This run uses the IHP SG13G2 PDK with a modified .lib file. The gates' delay, capacitance and power values were changed, so the results differ from those of the original IHP SG13G2. The other PDK files (.lef, .gds, wire RC) are unchanged.

==> src/rtl/shift_rows_pipe.sv <==
// Elastic ShiftRows / InvShiftRows pipeline for Rijndael states of NB = 4, 6 or 8 columns.
// Define SHIFT_ROWS_BYPASS_EN to add IN_BYPASS, which lets a state pass through unpermuted.
module shift_rows_pipe #(
    parameter int NB     = 4,
    parameter int STAGES = 1
) (
    input  logic              CLK,
    input  logic              RST_N,
    input  logic              IN_VALID,
    output logic              IN_READY,
    input  logic              IN_INV,
`ifdef SHIFT_ROWS_BYPASS_EN
    input  logic              IN_BYPASS,
`endif
    input  logic [0:32*NB-1]  IN_DATA,
    output logic              OUT_VALID,
    input  logic              OUT_READY,
    output logic [0:32*NB-1]  OUT_DATA,
    output logic [2:0]        OCCUPANCY
);

    localparam int W    = 32 * NB;
    localparam int LAST = STAGES - 1;

    if (!(NB == 4 || NB == 6 || NB == 8)) begin : g_bad_nb
        $error("shift_rows_pipe: NB must be 4, 6 or 8");
    end
    if (STAGES < 1 || STAGES > 4) begin : g_bad_stages
        $error("shift_rows_pipe: STAGES must be in 1..4");
    end

    // Rijndael widens the shift of rows 2 and 3 by one for 256-bit blocks.
    function automatic int row_off(input int r);
        if (NB == 8 && r >= 2) begin
            return r + 1;
        end
        return r;
    endfunction

    logic [0:W-1] perm_data;

    always_comb begin
        perm_data = IN_DATA;
        for (int c = 0; c < NB; c++) begin
            for (int r = 0; r < 4; r++) begin
                if (IN_INV) begin
                    perm_data[8*(4*c+r) +: 8] = IN_DATA[8*(4*((c + NB - row_off(r)) % NB) + r) +: 8];
                end else begin
                    perm_data[8*(4*c+r) +: 8] = IN_DATA[8*(4*((c + row_off(r)) % NB) + r) +: 8];
                end
            end
        end
`ifdef SHIFT_ROWS_BYPASS_EN
        if (IN_BYPASS) begin
            perm_data = IN_DATA;
        end
`endif
    end

    // Handshake: a transfer happens on a rising edge where VALID && READY on that side.
    // take[i] means stage i loads this cycle; take[STAGES] is the downstream sink (OUT_READY),
    // so readiness ripples backwards from the output and never looks at IN_VALID.
    logic [0:W-1]      data_q [STAGES];
    logic [0:W-1]      data_d [STAGES];
    logic [STAGES-1:0] v_q;
    logic [STAGES-1:0] v_d;
    logic [STAGES:0]   take;
    logic [2:0]        occ_sum;

    always_comb begin
        take         = '0;
        take[STAGES] = OUT_READY;
        for (int i = LAST; i >= 0; i--) begin
            take[i] = !v_q[i] || take[i+1];
        end
    end

    always_comb begin
        v_d    = v_q;
        data_d = data_q;
        if (take[0]) begin
            v_d[0] = IN_VALID;
            if (IN_VALID) begin
                data_d[0] = perm_data;
            end
        end
        for (int i = 1; i < STAGES; i++) begin
            if (take[i]) begin
                v_d[i] = v_q[i-1];
                if (v_q[i-1]) begin
                    data_d[i] = data_q[i-1];
                end
            end
        end
    end

    always_ff @(posedge CLK or negedge RST_N) begin
        if (!RST_N) begin
            v_q    <= '0;
            data_q <= '{default: '0};
        end else begin
            v_q    <= v_d;
            data_q <= data_d;
        end
    end

    always_comb begin
        occ_sum = '0;
        for (int i = 0; i < STAGES; i++) begin
            occ_sum = occ_sum + 3'(v_q[i]);
        end
    end

    assign IN_READY  = take[0];
    assign OUT_VALID = v_q[LAST];
    assign OUT_DATA  = data_q[LAST];
    assign OCCUPANCY = occ_sum;

endmodule

==> config.mk <==
export PLATFORM = ihp-sg13g2
export DESIGN_NAME = shift_rows_pipe
export DESIGN_NICKNAME = d
export VERILOG_FILES = /design/src/rtl/shift_rows_pipe.sv
export SDC_FILE = /design/constraint.sdc
export NUM_CORES = 1
export LEC_CHECK = 0
export ABC_CLOCK_PERIOD_IN_PS = 2450
export BUFFER_PORTS_ARGS = -buffer_cell sg13g2_buf_2
export CAP_MARGIN = 30
export CORE_ASPECT_RATIO = 0.6
export CORE_MARGIN = 18
export CORE_UTILIZATION = 49
export DETAILED_ROUTE_END_ITERATION = 6
export LIB_FILES = /design/modified/sg13g2_stdcell_typ_1p20V_25C.lib
export PLACE_DENSITY_LB_ADDON = 0.2
export SLEW_MARGIN = 0
export SYNTH_ARGS = -nofsm -noshare
export SYNTH_HDL_FRONTEND = slang
export SYNTH_SLANG_ARGS = --single-unit
==> constraint.sdc <==
create_clock -name CLK -period 2.45 [get_ports CLK]
set_clock_uncertainty 0.05 [all_clocks]
set_input_delay 0.3675 -clock CLK [delete_from_list [all_inputs] [get_ports CLK]]
set_output_delay 0.3675 -clock CLK [all_outputs]
set_load 0.02 [all_outputs]
==> ihp-sg13g2_excerpts/config.mk <==
# Some lines of ihp-sg13g2/config.mk
# A value set with ?= is a default, which the design's own settings replace.
export DONT_USE_CELLS += \
sg13g2_lgcp_1 \
sg13g2_sighold \
sg13g2_slgcp_1 \
sg13g2_dfrbp_2
export MIN_ROUTING_LAYER    ?= Metal2
export MAX_ROUTING_LAYER    ?= Metal5
==> ihp-sg13g2_excerpts/tech.lef <==
# Some lines of ihp-sg13g2/lef/sg13g2_tech.lef
LAYER Metal1
  TYPE ROUTING ;
  DIRECTION HORIZONTAL ;
  PITCH 0.42 ;
  WIDTH 0.16 ;
END Metal1
LAYER Metal2
  TYPE ROUTING ;
  DIRECTION VERTICAL ;
  PITCH 0.48 ;
  WIDTH 0.20 ;
END Metal2
LAYER Metal3
  TYPE ROUTING ;
  DIRECTION HORIZONTAL ;
  PITCH 0.42 ;
  WIDTH 0.20 ;
END Metal3
LAYER Metal4
  TYPE ROUTING ;
  DIRECTION VERTICAL ;
  PITCH 0.48 ;
  WIDTH 0.20 ;
END Metal4
LAYER Metal5
  TYPE ROUTING ;
  DIRECTION HORIZONTAL ;
  PITCH 0.42 ;
  WIDTH 0.20 ;
END Metal5
# Some lines of ihp-sg13g2/lef/sg13g2_stdcell.lef
SITE CoreSite
  CLASS CORE ;
  SIZE 0.48 BY 3.78 ;
END CoreSite
==> ihp-sg13g2_excerpts/setRC.tcl <==
# Some lines of ihp-sg13g2/setRC.tcl
# kohm/um and pF/um, for estimates until the routed wires are extracted.
set_layer_rc -layer Metal2 -resistance 2.53519E-03 -capacitance 1.69121E-04
set_layer_rc -layer Metal3 -resistance 1.54329E-03 -capacitance 1.82832E-04
set_layer_rc -layer Metal4 -resistance 6.31424E-04 -capacitance 1.66454E-04
set_layer_rc -layer Metal5 -resistance 6.84051E-04 -capacitance 8.57431E-05
set_wire_rc -signal -resistance 2.07259E-03 -capacitance 1.73072E-04
set_wire_rc -clock -resistance 2.48603E-03 -capacitance 1.44812E-04
==> ihp-sg13g2_excerpts/modified/cells.lib <==
/* modified .lib (not the original values) */
/* Excerpt of the modified library that the flow read. Cells: for some kinds of gate, the type with
   the most total area after synthesis of run 1. It also covers part of the worst setup path after
   synthesis of run 1. Some of that path's arcs have their delay table, with only the index points
   near the path's slews and loads. Where several tables fit an arc's edges, the slowest sets its
   delay; tables that set no delay on this path are left out. Further tables are examples, with
   their first few index points only. Everything else is left out. */
/* /design/modified/sg13g2_stdcell_typ_1p20V_25C.lib (modified) */
library (sg13g2_stdcell_typ_1p20V_25C) {
  delay_model : table_lookup;
  capacitive_load_unit (1,pf);
  leakage_power_unit : "1pW";
  time_unit : "1ns";
  voltage_unit : "1V";
  input_threshold_pct_fall : 50;
  input_threshold_pct_rise : 50;
  nom_voltage : 1.2;
  output_threshold_pct_fall : 50;
  output_threshold_pct_rise : 50;
  slew_lower_threshold_pct_fall : 20;
  slew_lower_threshold_pct_rise : 20;
  slew_upper_threshold_pct_fall : 80;
  slew_upper_threshold_pct_rise : 80;
  power_lut_template (POWER_7x7ds1) {
    variable_1 : input_transition_time;
    variable_2 : total_output_net_capacitance;
  }
  lu_table_template (TIMING_DELAY_7x7ds1) {
    variable_1 : input_net_transition;
    variable_2 : total_output_net_capacitance;
  }
  power_lut_template (passive_POWER_7x1ds1) {
    variable_1 : input_transition_time;
  }
  cell (sg13g2_buf_16) {
    area : 45.36;
    cell_leakage_power : 928.211;
    pin (X) {
      direction : "output";
      function : "A";
      max_capacitance : 4.8;
      timing () {
        related_pin : "A";
        timing_sense : positive_unate;
        timing_type : combinational;
        cell_rise (TIMING_DELAY_7x7ds1) {
          index_1 ("0.0186, 0.0966, 0.174, 0.3294");
          index_2 ("0.001, 0.3744");
          values ( \
            "0.0906708, 0.210506", \
            "0.151648, 0.273417", \
            "0.191202, 0.316237", \
            "0.248722, 0.380653" \
          );
        }
      }
      internal_power () {
        related_pin : "A";
        rise_power (POWER_7x7ds1) {
          index_1 ("0.0186, 0.0966");
          index_2 ("0.001, 0.3744");
          values ( \
            "0.0454134, 0.0505376", \
            "0.0446993, 0.048256" \
          );
        }
      }
    }
    pin (A) {
      direction : "input";
      capacitance : 0.0194369;
    }
  }
  cell (sg13g2_dfrbpq_1) {
    area : 48.9888;
    cell_leakage_power : 377.782;
    pin (Q) {
      direction : "output";
      function : "IQ";
      max_capacitance : 0.3;
      timing () {
        related_pin : "CLK";
        timing_sense : non_unate;
        timing_type : rising_edge;
        cell_rise (TIMING_DELAY_7x7ds1) {
          index_1 ("0.0186, 0.0966");
          index_2 ("0.0234, 0.039");
          values ( \
            "0.405447, 0.484716", \
            "0.475255, 0.554735" \
          );
        }
      }
    }
    pin (CLK) {
      direction : "input";
      capacitance : 0.00265889;
      internal_power () {
        rise_power (passive_POWER_7x1ds1) {
          index_1 ("0.0186, 0.0966");
          values ( \
            "0.0079537, 0.00767556" \
          );
        }
      }
    }
    pin (D) {
      direction : "input";
      capacitance : 0.00136284;
    }
    pin (RESET_B) {
      direction : "input";
      capacitance : 0.00488319;
    }
    ff (IQ,IQN) {
      clear : "RESET_B'";
      clocked_on : "CLK";
      next_state : "D";
    }
  }
  cell (sg13g2_mux2_1) {
    area : 18.144;
    cell_leakage_power : 187.218;
    pin (X) {
      direction : "output";
      function : "(!S*A0)+(S*A1)";
      max_capacitance : 0.3;
      timing () {
        related_pin : "S";
        timing_sense : negative_unate;
        timing_type : combinational;
        when : "(A0 * !A1)";
        cell_fall (TIMING_DELAY_7x7ds1) {
          index_1 ("0.0186, 0.0966, 0.174");
          index_2 ("0.001, 0.0234, 0.039");
          values ( \
            "0.270284, 0.399134, 0.469581", \
            "0.335384, 0.464094, 0.53478", \
            "0.376869, 0.505348, 0.576324" \
          );
        }
      }
      internal_power () {
        related_pin : "S";
        rise_power (POWER_7x7ds1) {
          index_1 ("0.0186, 0.0966");
          index_2 ("0.001, 0.0234, 0.039");
          values ( \
            "0.0056276, 0.00586357, 0.00588062", \
            "0.00557097, 0.00579497, 0.00583118" \
          );
        }
      }
    }
    pin (A0) {
      direction : "input";
      capacitance : 0.00264152;
    }
    pin (A1) {
      direction : "input";
      capacitance : 0.00274038;
    }
    pin (S) {
      direction : "input";
      capacitance : 0.00479779;
    }
  }
  cell (sg13g2_nand2_2) {
    area : 10.8864;
    pin (Y) {
      direction : "output";
      function : "!(A*B)";
      max_capacitance : 0.6;
      timing () {
        related_pin : "B";
        timing_sense : negative_unate;
        timing_type : combinational;
        cell_rise (TIMING_DELAY_7x7ds1) {
          index_1 ("0.174, 0.3294");
          index_2 ("0.001, 0.0468");
          values ( \
            "0.118727, 0.326009", \
            "0.150661, 0.431281" \
          );
        }
      }
    }
    pin (A) {
      direction : "input";
      capacitance : 0.00721319;
    }
    pin (B) {
      direction : "input";
      capacitance : 0.00736994;
    }
  }
  cell (sg13g2_nand2b_2) {
    area : 14.5152;
    cell_leakage_power : 164.265;
    pin (Y) {
      direction : "output";
      function : "!(!A_N*B)";
      max_capacitance : 0.6;
      timing () {
        related_pin : "B";
        timing_sense : negative_unate;
        timing_type : combinational;
        cell_fall (TIMING_DELAY_7x7ds1) {
          index_1 ("0.174, 0.3294");
          index_2 ("0.001, 0.0468, 0.078");
          values ( \
            "0.116872, 0.400135, 0.539008", \
            "0.147663, 0.509642, 0.671678" \
          );
        }
      }
    }
    pin (A_N) {
      direction : "input";
      capacitance : 0.00283759;
    }
    pin (B) {
      direction : "input";
      capacitance : 0.0072442;
    }
  }
  cell (sg13g2_tielo) {
    area : 7.2576;
    cell_leakage_power : 50.9062;
    pin (L_LO) {
      direction : "output";
      function : "0";
    }
  }
}
Results with the modified .lib:
-- Use of the excerpt's cells after synthesis of run 1
- instances and area (cell ; number ; total area (um^2)):
    dfrbpq_1 ; 129 ; 6319.6
    mux2_1 ; 192 ; 3483.6
    buf_16 ; 13 ; 589.7
    nand2b_2 ; 1 ; 14.5
    nand2_2 ; 1 ; 10.9
    tielo ; 1 ; 7.3
    types not in the excerpt (5) ; 12 ; 123.4
    all cells ; 349 ; 10548.9

-- Worst setup path after synthesis of run 1, arc by arc
OpenSTA, ideal clock, no wires.
- path type: register -> register
- launch clock arrival: 0.0000 ns
- arcs (cell ; arc ; transitions ; input slew (ns) ; output load (pF) ; arc delay (ns)):
    dfrbpq_1 ; CLK to Q ; rise to rise ; 0.0000 ; 0.0300 ; 0.4222
    nand2b_2 ; B to Y ; rise to fall ; 0.2369 ; 0.0308 ; 0.3345
    nand2_2 ; B to Y ; fall to rise ; 0.2655 ; 0.0297 ; 0.2944
    buf_16 ; A to X ; rise to rise ; 0.2292 ; 0.1976 ; 0.2788
    buf_16 ; A to X ; rise to rise ; 0.1113 ; 0.0484 ; 0.1747
    mux2_1 ; S to X ; rise to fall ; 0.0488 ; 0.0014 ; 0.2976
- arrival time: 1.8022 ns
- required time: 2.1534 ns
- slack: 0.3512 ns

Results with the modified .lib:
==> qor.csv, run 1 <==
stage,metric,value,unit
outcome,status,"complete, but fails checks",
outcome,violations,max-fanout violations,
synthesis,synthSimpleGateAreaFrac,0.00327,
synthesis,syn_inst,349,
sta,tightest_slew,0.422,ns
synthesis,synth_area,0.0105,mm2
pwr,p_seq_frac,0.462,
floorplan,start_util,0.509,
drt,vias,4152,
grt,grtUsagemetal3,0.158,
sta,setup_tns,0,ns
placement,post-dp-hpwl,19600,um
pwr,clockPowerShare,0.385,
sta,finalCriticalPeriod,2.27,ns
final_layout,final_layout_size_suffix_gt1_frac,0.435,
drt,route.detailed.drc,0,
synthesis,synth.area.mux_share,0.330,
sta,finalCritPeriodShare,0.928,
pwr,pwr-share-comb,0.153,
grt,use_metal4,0,
sta,layout_setup_ws,0.176,ns
synthesis,synth_warnings,1,
clock_network,clockBufferDepth,3,
clock_network,path_clk_slew,0.04,ns
flow_run,drv_cap,0,
synthesis,syn_avg_cell_area,30.2,um2
grt,grt_pass1_vias,4735,
pwr,p_int,3.85,mW
final_layout,antenna_cells,0,
synthesis,synth_comb_area_leader,multiplexers,
sta,worst_hold_slack,0.0259,ns
drt,dr_wl_metal3,11300,um
placement,io_buffers,263,
critical_path,critical_path_class,reg -> reg,
sta,grt_setup_unrepaired,no,
placement,pre_cts_slack,-0.113,ns
floorplan,dieWidth,225,um
pwr,fin_total_pwr,5.27,mW
clock_network,cts-root-buf,buf_8,
grt,grt-ovfl-total,0,
final_layout,final_nets,897,
floorplan,row_count,29,
critical_path,critPathArrivalTime,2.68,ns
drt,wirelength,25400,um
clock_network,numCtsBuffers,49,
floorplan,pin_count,266,
floorplan,fp.coreArea,0.0207,mm2
final_layout,area_growth_syn_to_layout,44.6,%
clock_network,clock_sinks,129,
grt,grt_max_degree,17,
final_layout,stdcell_area,0.0153,mm2
synthesis,synth_xor_area_frac,0,
clock_network,cts_tree,built,
grt,grt.metal2_usage,0.243,
clock_network,htreeDepth,5,
drt,wl_metal4,115,um
synthesis,ys_types,11,
drt,routed_via_density,5.44,
hold_path,hold_path.class,in -> reg,
critical_path,crit_required,2.85,ns
sta,report.final.slew_viol_count,0,
sta,setup_viol,0,
drt,metal2_length,14000,um
drt,ant_nets,0,
synthesis,synth-seq-cells,129,
drt,wire_per_inst,33.3,um
pwr,leakage,410,nW
grt,track_usage,0.0973,
grt,grt_pass1_wl,36300,um
sta,timing.slew.headroom,0.832,
drt,drt_iter0_drc,144,
drt,first_pass_iters,4,
synthesis,ys_seq_area_frac,0.599,
clock_network,clock_latency,0.68,ns
pwr,p_sw_frac,0.268,
floorplan,tapCellCount,0,
critical_path,critPathMaxFanout,8,
floorplan,dieArea,0.0337,mm2
placement,place_area,0.0129,mm2
floorplan,die_height,150,um
sta,finalHoldViolCount,0,
grt,top_usage_layer,Metal2,
critical_path,start_kind,flop,
pwr,switchingPower,1.41,mW
critical_path,end_kind,flop,
grt,antenna_found_initial,0,
synthesis,synth-compound-area-share,0,
sta,fmax,440,MHz
pwr,power.density,345,mW/mm2
placement,gp_congestion,0.590,
sta,drv_fanout,1,
pwr,ir_worst_vdd,6.19,mV
## cell families (layout without fill, tap and decap cells)
logic type	count (synthesis)	in the layout
mux	192	192
flops	129	129
other cells	1	2
simple gates	3	3
buf+inv	24	437
## routing by layer
metal,share of wire,vias up
Metal5,0,-
Metal2,0.55,1929
Metal1,-,2191
Metal4,0.0045,0
Metal3,0.44,32
## state kept, by name, summed over array words and instances, names as in the netlist
signal,flops
OUT_DATA,128
OUT_VALID,1
## stage by stage
stage	instances	utilization
global placement	655	0.619
finish	763	0.736
CTS	750	0.727
floorplan	350	-
global route	763	0.736
detailed placement	658	0.620
## worst paths after layout
kind                                                from                   endpoint  slack (ns)  depth (start not counted)
worst max-delay path               OUT_VALID$_DFFE_PN0P_  OUT_DATA[100]$_DFFE_PN0P_        0.18                          6
worst min-delay path                         IN_DATA[84]   OUT_DATA[20]$_DFFE_PN0P_        0.03                          2
worst max register to register     OUT_VALID$_DFFE_PN0P_  OUT_DATA[100]$_DFFE_PN0P_        0.18                          6
worst min register to register  OUT_DATA[10]$_DFFE_PN0P_   OUT_DATA[10]$_DFFE_PN0P_        0.58                          1
max in group asynchronous                          RST_N  OUT_DATA[103]$_DFFE_PN0P_        1.23                          4
min in group asynchronous                          RST_N   OUT_DATA[76]$_DFFE_PN0P_        0.39                          2
## power groups by stage
stage	registers (mW)	clock network, mW	logic [mW]
2_1_floorplan	2.60	0	0.254
3_3_place_gp	2.45	0	0.749
3_5_place_dp	2.45	0	0.769
4_1_cts	2.43	2.05	0.801
5_1_grt	2.46	2.16	0.868
6_report	2.43	2.03	0.804
## cells in the final DEF (no fill, tap or decap)
master and count:
buf_16 16, dfrbpq_1 129, dlygate4sd3_1 52, tielo 2, buf_2 273, nand2_2 1
buf_8 39, buf_4 2, nand2b_1 1, mux2_1 192, buf_1 55, nand2b_2 1
## what timing repair did
action                                  in CTS  in global routing
gates resized for setup                      0                  2
setup buffers                                0                  3
endpoints found under the setup margin       0                 14
endpoints found under the hold margin       42                 10
hold buffers                                42                 10
## cell usage after synthesis
cell | instances | area (um2)
buf_1 | 3 | 21.8
buf_16 | 13 | 590
buf_2 | 6 | 54.4
buf_4 | 1 | 14.5
buf_8 | 1 | 23.6
dfrbpq_1 | 129 | 6320
mux2_1 | 192 | 3480
nand2_2 | 1 | 10.9
nand2b_1 | 1 | 9.07
nand2b_2 | 1 | 14.5
tielo | 1 | 7.26
## critical path, stage by stage, from the launching register on
cell and delay [ns]:
dfrbpq_1 0.39, nand2b_2 0.20, nand2_2 0.30, buf_2 0.24, buf_8 0.16, buf_1 0.29
mux2_1 0.42
## cell type report
class                           instances  area, um2
Sequential cell                       129       6320
Fill cell                             785       5480
Clock buffer                           50       1510
Tie cell                                2       14.5
Multi-Input combinational cell        195       3520
Timing Repair Buffer                  387       3890
(Power assumes the default switching activity.)
==> run 2, diff against run 1 <==
--- a/config.mk
+++ b/config.mk
@@ -6,4 +6,5 @@
 export NUM_CORES = 1
 export LEC_CHECK = 0
+export ABC_AREA = 1
 export ABC_CLOCK_PERIOD_IN_PS = 2450
 export BUFFER_PORTS_ARGS = -buffer_cell sg13g2_buf_2
@@ -11,5 +12,5 @@
 export CORE_ASPECT_RATIO = 0.6
 export CORE_MARGIN = 18
-export CORE_UTILIZATION = 49
+export CORE_UTILIZATION = 50
 export DETAILED_ROUTE_END_ITERATION = 6
 export LIB_FILES = /design/modified/sg13g2_stdcell_typ_1p20V_25C.lib
==> constraint.sdc (replaced) <==
create_clock -name CLK -period 2.45 [get_ports CLK]
set_clock_uncertainty 0.05 [all_clocks]
set_input_delay 0.245 -clock CLK [delete_from_list [all_inputs] [get_ports CLK]]
set_output_delay 0.245 -clock CLK [all_outputs]
set_load 0.02 [all_outputs]
Results with the modified .lib:
==> run 2 against run 1 <==
Compared with the run above:
- die area is 5.0% higher
- sequential power is 3% lower
- the run still ends with max-fanout violations unresolved
- via count is 77% higher
- largest power group unchanged
- synthesized cell count is 120% higher
- worst setup slack better by 0.0091 ns
- worst hold slack worse by 0.012 ns
- sequential share of layout area is 6.7 points lower
==> qor.csv, run 2 <==
stage,metric,value,unit
sta,finalCritPeriodShare,0.925,
final_layout,final_layout_size_suffix_gt1_frac,0.248,
critical_path,end_kind,flop,
placement,dp_cells,1090,
critical_path,critPathArrivalTime,2.66,ns
grt,grt_pass1_wl,54800,um
synthesis,synth_warnings,1,
synthesis,synth_ff_type,dfrbpq_1,
critical_path,crit_required,2.84,ns
clock_network,cts_tree,built,
synthesis,synth_area,0.0114,mm2
drt,first_pass_iters,5,
sta,timing.slew.headroom,0.840,
floorplan,tapCellCount,0,
pwr,fin_total_pwr,5.29,mW
synthesis,ys_top_cells_by_count,"nor2_1 (513), dfrbpq_1 (129), nor3_1 (64)",
sta,grt_setup_unrepaired,no,
floorplan,dieWidth,231,um
final_layout,n_fill_cell,809,
grt,antenna_found_initial,0,
floorplan,start_util,0.518,
clock_network,clockBufferDepth,3,
sta,layout_setup_ws,0.185,ns
floorplan,pin_count,266,
clock_network,cts_setup_buffers,0,
sta,setup_viol,0,
final_layout,final_cell_mix,"nor2_1 (513), buf_2 (270), dlygate4sd3_1 (169)",
floorplan,fp.coreArea,0.0221,mm2
placement,io_buffers,263,
outcome,violations,max-fanout violations,
clock_network,htreeDepth,5,
grt,track_usage,0.133,
clock_network,path_clk_slew,0.04,ns
placement,gp_congestion,0.577,
drt,wire_per_inst,27.6,um
drt,route.detailed.drc,0,
synthesis,ys_seq_area_frac,0.553,
sta,fmax,441,MHz
final_layout,antenna_cells,0,
clock_network,clock_sinks,129,
critical_path,reg2reg_depth,9,
grt,grt_max_degree,17,
critical_path,critPathMaxFanout,8,
sta,drv_fanout,1,
pwr,power.density,291,mW/mm2
final_layout,fin_cells,1308,
synthesis,ys_types,14,
synthesis,synth_top_area_share,0.553,
drt,routed_via_density,5.61,
sta,finalHoldViolCount,0,
final_layout,area_growth_syn_to_layout,59.1,%
drt,vias,7334,
synthesis,syn_avg_cell_area,15.0,um2
pwr,leakage,324,nW
synthesis,syn_inst,765,
pwr,ir_worst_vdd,7.05,mV
sta,report.final.slew_viol_count,0,
placement,post-dp-hpwl,22600,um
critical_path,critical_path_class,reg -> reg,
clock_network,cts-root-buf,buf_8,
synthesis,yosysMostFrequentCell,nor2_1,
sta,finalCriticalPeriod,2.27,ns
floorplan,die_height,153,um
drt,ant_nets,0,
grt,grt-ovfl-total,0,
outcome,status,"complete, but fails checks",
synthesis,synth-seq-cells,129,
clock_network,numCtsBuffers,49,
drt,wirelength,36000,um
sta,worst_hold_slack,0.0135,ns
final_layout,largest_reg_flops,128,
flow_run,drv_cap,0,
drt,drt_iter0_drc,561,
synthesis,yosysTopAreaCell,dfrbpq_1,
final_layout,final_common_cell,nor2_1,
grt,grt_pass1_vias,7382,
critical_path,start_kind,flop,
clock_network,clock_latency,0.68,ns
floorplan,row_count,30,
final_layout,final_nets,1442,
sta,tightest_slew,0.402,ns
hold_path,hold_path.class,in -> async,
floorplan,dieArea,0.0354,mm2
synthesis,synthTopCellsByArea,"dfrbpq_1 (55%), nor2_1 (33%), nor3_1 (5.1%), buf_8 (3.9%), buf_1 (1.1%)",
placement,pre_cts_slack,-0.217,ns
==> run 2: cell count changes in the layout (fill, tap and decap cells not counted), moves of 3 or more <==
cell / before / now
buf_1: 55 / 102
buf_2: 273 / 270
buf_8: 39 / 35
dlygate4sd3_1: 52 / 169
inv_1: 0 / 3
mux2_1: 192 / 0
nor2_1: 0 / 513
nor3_1: 0 / 64
==> run 2: kinds of logic (layout without fill, tap and decap cells) <==
kind of cell           Yosys count  in the layout  share of synthesized area
DFF                            129            129                      0.553
other                            1              2                   0.000635
buffers and inverters           56            598                     0.0688
and+or+nand+nor                579            579                      0.378
==> run 2: per-layer routing <==
metal | global-route usage | part of all wire | routed length, um | up-vias
Metal5 | 0 | 0.000083 | 3 | -
Metal2 | 0.367 | 0.56 | 20100 | 3448
Metal4 | 0.00647 | 0.059 | 2120 | 2
Metal3 | 0.183 | 0.38 | 13800 | 341
Metal1 | - | - | - | 3543
==> run 2: per-stage QoR <==
step                      TNS [ns]  cell area, um2   util
final                            0           18200  0.824
after global routing             0           18200  0.824
after CTS                        0           18200  0.824
after detailed placement     -1.58           13900  0.630
after global placement           0           13900  0.629
after floorplan                  0           11400      -
==> run 2: worst paths after layout <==
kind                                      startpoint                        end  slack (ns)
max reg2reg                    OUT_VALID$_DFFE_PN0P_   OUT_DATA[86]$_DFFE_PN0P_        0.18
min in group CLK                              IN_INV  OUT_DATA[108]$_DFFE_PN0P_        0.11
min reg2reg                OUT_DATA[115]$_DFFE_PN0P_  OUT_DATA[115]$_DFFE_PN0P_        0.45
max                            OUT_VALID$_DFFE_PN0P_   OUT_DATA[86]$_DFFE_PN0P_        0.18
max in group asynchronous                      RST_N   OUT_DATA[63]$_DFFE_PN0P_        1.34
min                                            RST_N   OUT_DATA[31]$_DFFE_PN0P_        0.01
==> run 2: power by group <==
| part | internal, mW | switching, mW |
|---|---|---|
| Clock | 1.22 | 0.840 |
| Combinational | 0.301 | 0.580 |
| Sequential | 2.23 | 0.121 |
| Total | 3.75 | 1.54 |
==> run 2: final cells by class <==
class,instances,area [um2],share of cell area
Clock buffer,50,1510,0.0831
Inverter,6,41.7,0.00229
Multi-Input combinational cell,579,4320,0.238
Sequential cell,129,6320,0.347
Tie cell,2,14.5,0.000798
Timing Repair Buffer,542,5990,0.329
==> run 2: critical path: stages, from the launching register on <==
cell      delay [ns]
dfrbpq_1        0.35
inv_1           0.07
nor2_2          0.08
nor2b_1         0.26
buf_2           0.38
buf_8           0.23
buf_2           0.17
buf_1           0.28
nor2_1          0.08
nor2_1          0.08
==> run 2: what timing repair did <==
action | 4_1_cts | 5_1_grt
hold endpoints to repair | 129 | 0
setup endpoints to repair | 35 | 0
hold buffers | 169 | 0
resized for setup | 3 | 0
